### src/rtl/disp_scan_ctrl.sv
// Feeds a two-digit seven-segment driver: shows a 32-bit word one byte at a time,
// MSB first, while free-running anode refresh multiplexes the two hex digits.
module disp_scan_ctrl #(
    parameter int REFRESH_CYCLES = 50000,
    parameter int DWELL_CYCLES   = 100000000,
    parameter int LOOP           = 0
) (
    input  logic        clk,
    input  logic        rst_n,
    input  logic        data_valid,
    input  logic [31:0] data_in,
    output logic        data_ready,
    output logic [7:0]  char,
    output logic        anode,
    output logic [1:0]  byte_idx,
    output logic        done
);

    localparam int RW = (REFRESH_CYCLES > 1) ? $clog2(REFRESH_CYCLES) : 1;
    localparam int DW = (DWELL_CYCLES > 1) ? $clog2(DWELL_CYCLES) : 1;
    localparam logic [RW-1:0] REFRESH_MAX = RW'(REFRESH_CYCLES - 1);
    localparam logic [DW-1:0] DWELL_MAX   = DW'(DWELL_CYCLES - 1);
    localparam logic [RW-1:0] RW_ONE      = RW'(1);
    localparam logic [DW-1:0] DW_ONE      = DW'(1);

    typedef enum logic {IDLE, SHOW} state_t;

    state_t      state_q, state_d;
    logic [31:0] word_q, word_d;
    logic [RW-1:0] refresh_q, refresh_d;
    logic [DW-1:0] dwell_q, dwell_d;
    logic [1:0]  byte_idx_q, byte_idx_d;
    logic [7:0]  char_q, char_d;
    logic        anode_q, anode_d;
    logic        done_q, done_d;
    logic        ready_q, ready_d;
    logic        load;

    always_ff @(posedge clk or negedge rst_n) begin
        if (!rst_n) begin
            state_q    <= IDLE;
            word_q     <= 32'h0;
            refresh_q  <= '0;
            dwell_q    <= '0;
            byte_idx_q <= 2'd3;
            char_q     <= 8'h00;
            anode_q    <= 1'b1;
            done_q     <= 1'b0;
            ready_q    <= 1'b1;
        end else begin
            state_q    <= state_d;
            word_q     <= word_d;
            refresh_q  <= refresh_d;
            dwell_q    <= dwell_d;
            byte_idx_q <= byte_idx_d;
            char_q     <= char_d;
            anode_q    <= anode_d;
            done_q     <= done_d;
            ready_q    <= ready_d;
        end
    end

    always_comb begin
        state_d    = state_q;
        word_d     = word_q;
        dwell_d    = dwell_q;
        byte_idx_d = byte_idx_q;
        done_d     = 1'b0;
        anode_d    = anode_q;
        refresh_d  = refresh_q + RW_ONE;

        // Anode phase runs independently of loads and byte changes.
        if (refresh_q == REFRESH_MAX) begin
            refresh_d = '0;
            anode_d   = ~anode_q;
        end

        // In looping mode a new word preempts the display, including a coincident done.
        load = data_valid && ((state_q == IDLE) || (LOOP != 0));

        if (load) begin
            state_d    = SHOW;
            word_d     = data_in;
            byte_idx_d = 2'd3;
            dwell_d    = '0;
        end else if (state_q == SHOW) begin
            if (dwell_q == DWELL_MAX) begin
                dwell_d = '0;
                if (byte_idx_q != 2'd0) begin
                    byte_idx_d = byte_idx_q - 2'd1;
                end else begin
                    done_d     = 1'b1;
                    byte_idx_d = 2'd3;
                    if (LOOP == 0) begin
                        state_d = IDLE;
                    end
                end
            end else begin
                dwell_d = dwell_q + DW_ONE;
            end
        end

        char_d  = (state_d == SHOW) ? word_d[{byte_idx_d, 3'b000} +: 8] : 8'h00;
        ready_d = (state_d == IDLE) || (LOOP != 0);
    end

    assign data_ready = ready_q;
    assign char       = char_q;
    assign anode      = anode_q;
    assign byte_idx   = byte_idx_q;
    assign done       = done_q;

endmodule
### config.mk
export PLATFORM = asap7
export DESIGN_NAME = disp_scan_ctrl
export DESIGN_NICKNAME = d
export VERILOG_FILES = /design/src/rtl/disp_scan_ctrl.sv
export SDC_FILE = /design/constraint.sdc
export NUM_CORES = 1
export LEC_CHECK = 0
export BUFFER_PORTS_ARGS = -buffer_cell BUFx2_ASAP7_75t_R
export CORE_MARGIN = 3
export CORE_UTILIZATION = 59
export CORNER = WC
export DETAILED_ROUTE_END_ITERATION = 16
export PLACE_DENSITY = 0.93
export SETUP_SLACK_MARGIN = 40.0
export SLEW_MARGIN = 25
export SYNTH_ARGS = -nofsm -noshare
export SYNTH_HDL_FRONTEND = slang
export SYNTH_SLANG_ARGS = --single-unit
### constraint.sdc
# times in ps, capacitances in fF
create_clock -name clk -period 660 [get_ports clk]
set_input_delay 99 -clock clk [delete_from_list [all_inputs] [get_ports clk]]
set_output_delay 99 -clock clk [all_outputs]
set_load 1 [all_outputs]
==> results of run 1 <==
## per-layer routing
metal,vias to the layer above,track usage [%],share of wire [%]
M1,1611,-,-
M2,2334,11.5,32
M3,290,11.0,49
M4,47,2.07,12
M5,0,2.56,6.1
M6,0,0,0
M7,-,0,0
## power by group
part	switching, uW	total [uW]	internal, uW
registers	0	91.3	91.1
clock network	45.4	65.2	19.7
logic	6.18	9.96	3.14
total	51.6	167	114
## cell type report
type,instances,area [um^2],share of cell area (%)
clock buffers,10,0.831,1.09
clock inverters,6,1.20,1.57
inverters,37,1.63,2.15
multi-input cells,273,27.4,36.1
flip-flops and latches,89,33.7,44.4
well taps,74,2.16,2.84
tie cells,89,3.89,5.13
repair buffers,60,5.06,6.66
## cell usage in the layout, fill, tap and decap left out
cell type,instances
AO32x1,1
OA211x2,8
BUFx2,63
XOR2x2,11
AO221x1,1
AOI21x1,4
OR3x1,19
TIEHIx1,89
DFFASRHQNx1,89
BUFx4,1
CKINVDCx5p33,3
XNOR2x2,3
OR2x2,10
AND3x1,10
OR4x1,14
INVx4,1
OA21x2,41
AO211x2,1
NOR2x1,12
INVx2,1
OAI22x1,1
AO21x1,36
INVx1,36
BUFx8,1
AND4x1,2
AND2x2,25
NOR3x1,2
INVx3,2
NAND2x1,45
BUFx6f,2
BUFx16f,2
OAI21x1,13
OR4x2,1
BUFx3,1
AO22x1,7
OR5x1,6
## flip-flops by register name, indices dropped and copies added (netlist names)
| name | count |
|---|---|
| anode | 1 |
| byte_idx | 2 |
| char | 8 |
| data_ready | 1 |
| done | 1 |
| dwell_q | 27 |
| refresh_q | 16 |
| state_q | 1 |
| word_q | 32 |
## per-stage QoR
step	power, uW	instances
after CTS	166	634
final	167	638
after detailed placement	103	618
after global placement	103	618
after global routing	172	638
after floorplan	97.9	507
## how the worst min path moves through the flow
stage / slack [ps] / end / from / depth (start not counted)
2_1_floorplan: 56 / anode$_DFFE_PN1P_ / rst_n / 0
3_3_place_gp: 86 / dwell_q[2]$_DFFE_PN0P_ / dwell_q[2]$_DFFE_PN0P_ / 1
3_5_place_dp: 88 / dwell_q[2]$_DFFE_PN0P_ / dwell_q[2]$_DFFE_PN0P_ / 1
4_1_cts: 13 / word_q[13]$_DFF_PN0_ / data_in[13] / 2
5_1_grt: 2 / word_q[27]$_DFF_PN0_ / data_in[27] / 2
6_report: 15 / word_q[27]$_DFF_PN0_ / data_in[27] / 2
## cells by family (layout without fill, tap and decap cells)
kind of cell	Yosys count	after routing	share of synthesized area [%]
xor gates and xnor gates	14	14	3.49
other	1	89	0.0680
AOI/OAI and AO/OA	113	113	18.4
and+or+nand+nor	146	146	20.8
buffers and inverters	56	113	4.85
DFF	89	89	52.5
==> metrics, run 1 <==
ant diodes=0; Clock transition at path regs=73 ps; root buffer cell=BUFx2; vias per cell=6.71; Worst Path Arrival=just under 700 ps; Tmin final=~600 ps; share of layout cells above drive strength 1=between 30% and 40%; top-area cell type share of the netlist area=a little over half; WP buf/inv=0; WL/cell=between 1.5 and 2 um; M3 Routed Length=between 600 and 700 um; CTS Buf Count=9; M4 WL=approximately 150 um; final hold viol count=0; P&R area growth vs syn=18.0%; largest net degree at the start of global routing=a little over 60; largest vdd supply drop=roughly 1.7 mV; first-pass GRT wire length=between 1.5 and 2 mm; total grt overflow=0; row count=37; setup TNS=0 ps; Max Buffers Root-to-Sink=2; worst-path cell chain=OR4x1 -> OR4x1 -> OR4x1 -> OR4x1 -> OR4x1 -> NAND2x1; Initial DRT Pass Iterations=4; Rel. slew slack=37.9%; main area contributors after synthesis=DFFASRHQNx1 (52%), OA21x2 (6.5%), NAND2x1 (6.1%); Layout fillers=445; Worst path most repeated cell=OR4x1; worst endpoint required time=roughly 740 ps; drt total wl=between 1 and 1.5 mm; Setup crit end=dwell_q[25]$_DFFE_PN0P_; routed vias=roughly 4,300; slowest stage delay, CP=between 100 and 150 ps; Hold WS=14.6 ps; CTS tree=built; commonest cells in the netlist=DFFASRHQNx1 (89), NAND2x1 (45), OA21x2 (41); FF-to-FF path depth=6; Leak Pwr=between 0.8 and 0.9 uW; Max Freq=around 1700 MHz; DP HPWL=just over 900 um; final core occ=73.3%; Async SR Flop Fraction=between 90% and 100%; Post CTS Setup Buffer Count=0; final setup fails=0; area post-placement=around 73 um^2; Final Instance Area=~76 um^2; status=completed; sequential area share after synthesis=52.5%; Starting Density=between 60% and 70%; Distinct cells, synth=30; CTS Sinks=a little under 90; RSZ-0062 raised after global routing=no; DRC viols=0; Setup Skew=approximately 12 ps; Post-Synthesis Cell Area=about 64 um^2; # IOs=48; hold_buf cts=0; Critical R2R Capture=dwell_q[25]$_DFFE_PN0P_; slowest cell on the critical path=DFFASRHQNx1; top cell family by delay on the critical path=simple AND/OR/NAND/NOR gates; reg2reg start=dwell_q[1]$_DFFE_PN0P_; post-cts repair resize count=0; vias in the first global route=3,995; r2r setup slk=between 60 and 70 ps; pwr/cell area=roughly 2200 mW/mm^2; critical path class=reg2reg; wl on M2=392 um; Die X=between 15 and 20 um; 1st-iter DRT viols=approximately 120; Synth Area per Inst=0.153 um^2; Placer Congestion=between 0.5 and 0.6; die area=270 um^2; Post-Synthesis Cells=around 420; Yosys reg bits=between 80 and 90; Nets=between 500 and 600; H-tree depth=3; most common cell in the synthesized netlist=DFFASRHQNx1; ys flop type=DFFASRHQNx1; crit path from=dwell_q[1]$_DFFE_PN0P_; Die Span Y=roughly 16 um; critical path depth in cells=6; Clock Latency Late Sink=between 100 and 150 ps; min-delay worst type=in2reg; number of port buffers=47; CP Launch Type=flip-flop; final worst slack=between 60 and 70 ps; Worst Tran Pin Value=199 ps; endpoint class of the critical path=flip-flop; core area=between 100 and 150 um^2; max capacitance violation total=0; GRT Overall Usage=between 5 and 6%; largest fanout on the critical path=6; Yosys warning count=1; final slew viol count=0; largest area contributor in the netlist=DFFASRHQNx1; DRT antenna net count=0; pre-CTS setup slack=between 70 and 80 ps; Tcrit/Tclk final=between 90% and 100%
Note: power is estimated with default switching activity, not from simulation.
==> inputs of run 2 (changes only) <==
Settings changed: ABC_AREA from default to 1, CORE_UTILIZATION 59 to 60, CTS_CLUSTER_SIZE from default to 25, PLACE_DENSITY 0.93 to 0.94.
==> metrics, run 2 <==
status=completed; Worst Path Arrival=a little over 600 ps; drt total wl=roughly 1.5 mm; die area=~300 um^2; largest area contributor in the netlist=DFFASRHQNx1; vias per cell=approximately 6.6; ys flop type=DFFASRHQNx1; worst endpoint required time=722 ps; GRT Overall Usage=under 10%; Final Instance Area=just under 90 um^2; most frequent cells in the layout=INVx1 (94), DFFASRHQNx1 (89), TIEHIx1 (89); Clock transition at path regs=just under 40 ps; share of layout cells above drive strength 1=18.4%; final hold viol count=0; first-pass GRT wire length=between 2 and 2.5 mm; M3 Routed Length=between 700 and 800 um; core area=approximately 120 um^2; most common cell in the synthesized netlist=INVx1; Synth Area per Inst=approximately 0.14 um^2; Clock Latency Late Sink=95 ps; endpoint class of the critical path=flip-flop; total grt overflow=0; hold_buf cts=0; wl on M2=approximately 460 um; setup TNS=0 ps; CTS Buf Count=9; row count=40; Die X=17.2 um; Die Span Y=~17 um; final slew viol count=0; critical path class=reg2reg; Post-Synthesis Cells=around 550; Rel. slew slack=about 33%; min-delay worst type=in2reg; final core occ=between 70% and 80%; 1st-iter DRT viols=approximately 140; Nets=between 700 and 800; sequential area share after synthesis=about 45%; Distinct cells, synth=34; Switching Share=about a third; Post CTS Setup Buffer Count=0; DP HPWL=1.16 mm; routed vias=a little over 5,000; top-area cell type share of the netlist area=roughly 45%; Post-Synthesis Cell Area=75.6 um^2; Cell Count, Final, Fillers Out=770; Async SR Flop Fraction=100%; DRC viols=0; Initial DRT Pass Iterations=4; Logic pwr share=22.9%; Worst Tran Pin Value=around 220 ps; Placer Congestion=around 0.59; Int Power=between 150 and 200 uW; H-tree depth=3; switching power=86.5 uW; root buffer cell=BUFx4; Yosys warning count=1; # placed instances=~750; DR top layer=M5; Starting Density=a little over three fifths; Max Buffers Root-to-Sink=2; vias in the first global route=~4,800; Yosys reg bits=89; pwr/cell area=between 3000 and 4000 mW/mm^2; CTS Sinks=between 80 and 90; Largest Register=word_q; main area contributors after synthesis=DFFASRHQNx1 (45%), NOR2x1 (9.8%), AOI21x1 (7.4%); Tmin final=roughly 540 ps; area post-placement=between 80 and 90 um^2; largest vdd supply drop=~2.4 mV; DRT antenna net count=0; PnR Total Power=269 uW; WL/cell=between 1.5 and 2 um; biggest regs=word_q: 32 flops, dwell_q: 27 flops, refresh_q: 16 flops; Leak Pwr=slightly above 0.8 uW; post-cts repair resize count=0; P&R area growth vs syn=14.4%; M4 WL=roughly 200 um; largest fanout on the critical path=37; final setup fails=0; most common cell after layout, fill and taps aside=INVx1; ant diodes=0; max capacitance violation total=0; clock share of power=between 30% and 40%; # IOs=between 40 and 50; largest net degree at the start of global routing=76; CTS tree=built; commonest cells in the netlist=INVx1 (94), DFFASRHQNx1 (89), NOR2x1 (85); Tcrit/Tclk final=82.2%; Flop pwr share=between 40% and 50%; max reg flops=32; number of port buffers=47; RSZ-0062 raised after global routing=no; Setup Skew=slightly above 7 ps; CP Launch Type=flip-flop; Max Freq=1840 MHz
run 2: through the flow:
step           worst slack (ps)  hold WS [ps]
2_1_floorplan               197          56.2
3_3_place_gp                141          82.0
3_5_place_dp                130          85.9
4_1_cts                     127          29.1
5_1_grt                     101          25.5
6_report                    117          32.0
run 2: final timing paths:
check                                  startpoint                       to  slack (ps)  depth (start not counted)
hold / removal                         data_in[0]      word_q[0]$_DFF_PN0_          32                          2
max in group asynchronous                   rst_n     word_q[12]$_DFF_PN0_         454                          2
setup / recovery                state_q$_DFF_PN0_        char[5]$_DFF_PN0_         117                         10
setup reg to reg                state_q$_DFF_PN0_        char[5]$_DFF_PN0_         117                         10
min in group asynchronous                   rst_n  dwell_q[21]$_DFFE_PN0P_          38                          1
hold reg to reg            refresh_q[0]$_DFF_PN0_   refresh_q[0]$_DFF_PN0_          86                          0
run 2: worst max-delay path, stage by stage (launching register included):
cell and delay (ps):
DFFASRHQNx1 145, AND2x2 60, BUFx5 48, BUFx16f 43
BUFx16f 46, NOR2x1 21, AO21x1 33, INVx1 18
AOI21x1 22, OAI21x1 23, AOI21x1 23
run 2: cell type report:
cell class | count | area (um^2)
Clock buffer | 14 | 1.75
Timing Repair Buffer | 57 | 4.74
Inverter | 98 | 4.43
Clock inverter | 2 | 0.204
Sequential cell | 89 | 33.7
Tie cell | 89 | 3.89
Tap cell | 80 | 2.33
Fill cell | 545 | 34.2
Multi-Input combinational cell | 341 | 35.4
run 2: cell families (layout without fill, tap and decap cells):
group	Yosys count	count (layout)	synth area share, %
simple gates	196	196	24.9
compound gates	133	133	19.4
buf+inv	117	171	8.50
flops	89	89	44.6
xor+xnor	12	12	2.55
other cells	1	89	0.0578
run 2: layer usage:
metal | track usage [%] | vias to the layer above
M1 | - | 1912
M2 | 12.6 | 2800
M3 | 12.4 | 333
M4 | 3.00 | 49
M5 | 1.94 | 0
M6 | 0 | 0
M7 | 0 | -
run 2: power groups by stage:
stage          logic, uW  registers, uW  clock network, uW
3_3_place_gp        59.8            128                  0
2_1_floorplan       50.9            127                  0
4_1_cts             61.3            126               81.6
5_1_grt             65.3            127               85.4
6_report            61.5            126               81.0
3_5_place_dp        61.2            129                  0
==> inputs of run 3 (changes only) <==
Clock period 660 ps to 535 ps, I/O delays scaled along.
==> metrics, run 3 (same netlist as run 2, synthesis figures left out) <==
status=completed; Leak Pwr=between 0.8 and 0.9 uW; # IOs=48; largest vdd supply drop=approximately 2.3 mV; Hold WS=12.0 ps; Tmin final=486 ps; setup TNS=0 ps; Setup Skew=~7.6 ps; Final Instance Area=between 80 and 90 um^2; H-tree depth=3; endpoint class of the critical path=flip-flop; Die X=about 17 um; pre-CTS setup slack=37.5 ps; WL/cell=1.95 um; pwr/cell area=around 3800 mW/mm^2; DRC viols=0; ant diodes=0; Initial DRT Pass Iterations=6; row count=40; Clock Latency Late Sink=between 90 and 100 ps; first-pass GRT wire length=around 2.4 mm; GRT Overall Usage=~6%; Starting Density=62.6%; Logic pwr share=26.2%; Flop pwr share=45.6%; final slew viol count=0; vias per cell=6.59; P&R area growth vs syn=17.5%; switching power=between 100 and 150 uW; CTS Buf Count=9; Largest Register=word_q; CTS tree=built; Rel. slew slack=between 50 and 60%; number of port buffers=between 40 and 50; Clock transition at path regs=between 40 and 50 ps; share of layout cells above drive strength 1=between 20 and 25%; CTS Sinks=89; Cell Count, Final, Fillers Out=roughly 800; max capacitance violation total=0; area post-placement=between 80 and 90 um^2; routed vias=5,255; largest fanout on the critical path=9; Max Freq=just over 2000 MHz; CP Launch Type=flip-flop; final setup fails=0; die area=297 um^2; Worst Tran Pin Value=between 150 and 200 ps; final worst slack=slightly below 50 ps; core area=around 120 um^2; drt total wl=1.56 mm; DRT antenna net count=0; Layout fillers=about 490; Max Buffers Root-to-Sink=2; DP HPWL=1.15 mm; Tcrit/Tclk final=between 90% and 100%; RSZ-0062 raised after global routing=yes; final hold viol count=0; Die Span Y=roughly 17 um; vias in the first global route=4,765; root buffer cell=BUFx4; max reg flops=32; biggest regs=word_q: 32 flops, dwell_q: 27 flops, refresh_q: 16 flops; Worst Path Arrival=552 ps; most frequent cells in the layout=INVx1 (93), DFFASRHQNx1 (89), TIEHIx1 (89); critical path class=reg2reg; Nets=between 700 and 800; total grt overflow=0; most common cell after layout, fill and taps aside=INVx1; largest net degree at the start of global routing=63; Int Power=221 uW; 1st-iter DRT viols=about 130; # placed instances=between 700 and 800; clock share of power=between 20 and 30%; Switching Share=between 30% and 40%; worst endpoint required time=600 ps; min-delay worst type=in2reg; Placer Congestion=slightly above 0.6
run 3: changes by cell type in the layout (fill, tap and decap cells not counted), sizes merged:
cell / previous run / this run
BUF: 71 / 96
CKINVDC: 0 / 1
INV: 100 / 101
run 3: power groups by stage:
stage / Clock [uW] / Sequential (uW) / Combinational [uW]
3_3_place_gp: 0 / 158 / 74.0
5_1_grt: 99.6 / 154 / 92.8
4_1_cts: 95.0 / 155 / 76.8
2_1_floorplan: 0 / 156 / 62.7
3_5_place_dp: 0 / 159 / 76.0
6_report: 94.8 / 153 / 87.9
run 3: what timing repair did:
item                       4_1_cts  5_1_grt
hold buffers                     0        2
pin swaps                        1        2
hold endpoints to repair         0        5
setup endpoints to repair        9       16
setup buffers                    2       18
resized for setup                0        3
run 3: metal layers:
layer	part of all wire, %	wire length (um)	vias up	GRT usage, %
M6	0	0	0	0
M5	4.9	76	4	1.69
M1	-	-	1966	-
M7	0	0	-	0
M2	29	457	2812	11.9
M3	51	790	396	12.4
M4	15	231	77	3.15
run 3: layout make-up:
| type | instances | area [um^2] | share of cell area (%) |
|---|---|---|---|
| repair buffers | 84 | 6.95 | 7.82 |
| well taps | 80 | 2.33 | 2.62 |
| multi-input cells | 341 | 35.5 | 40.0 |
| tie cells | 89 | 3.89 | 4.38 |
| clock inverters | 4 | 0.627 | 0.705 |
| flip-flops and latches | 89 | 33.7 | 38.0 |
| inverters | 98 | 4.45 | 5.00 |
| clock buffers | 12 | 1.37 | 1.54 |
run 3: per-stage QoR:
stage / total power, uW / util, %
after global placement: 232 / 69.9
final: 336 / 73.6
after floorplan: 219 / -
after CTS: 327 / 71.8
after global routing: 346 / 73.6
after detailed placement: 235 / 69.9
run 3: critical path: stages, from the launching register on:
cell	delay [ps]
DFFASRHQNx1	110
NOR2x1	42
NAND2x2	27
NOR2x2	32
INVx5	23
NOR2x2	24
INVx3	18
NOR2x2	22
NOR2x2	26
INVx3	18
NAND2x2	48
OAI21x1	36
AOI21x1	23
run 3: final timing paths:
path / to / start / slack (ps) / depth (start not counted)
min reg2reg: refresh_q[0]$_DFF_PN0_ / refresh_q[0]$_DFF_PN0_ / 84 / 0
max in group asynchronous: dwell_q[10]$_DFFE_PN0P_ / rst_n / 366 / 5
min: word_q[13]$_DFF_PN0_ / data_in[13] / 12 / 2
max: char[6]$_DFF_PN0_ / dwell_q[4]$_DFFE_PN0P_ / 49 / 12
max reg2reg: char[6]$_DFF_PN0_ / dwell_q[4]$_DFFE_PN0P_ / 49 / 12
min in group asynchronous: dwell_q[15]$_DFFE_PN0P_ / rst_n / 32 / 3
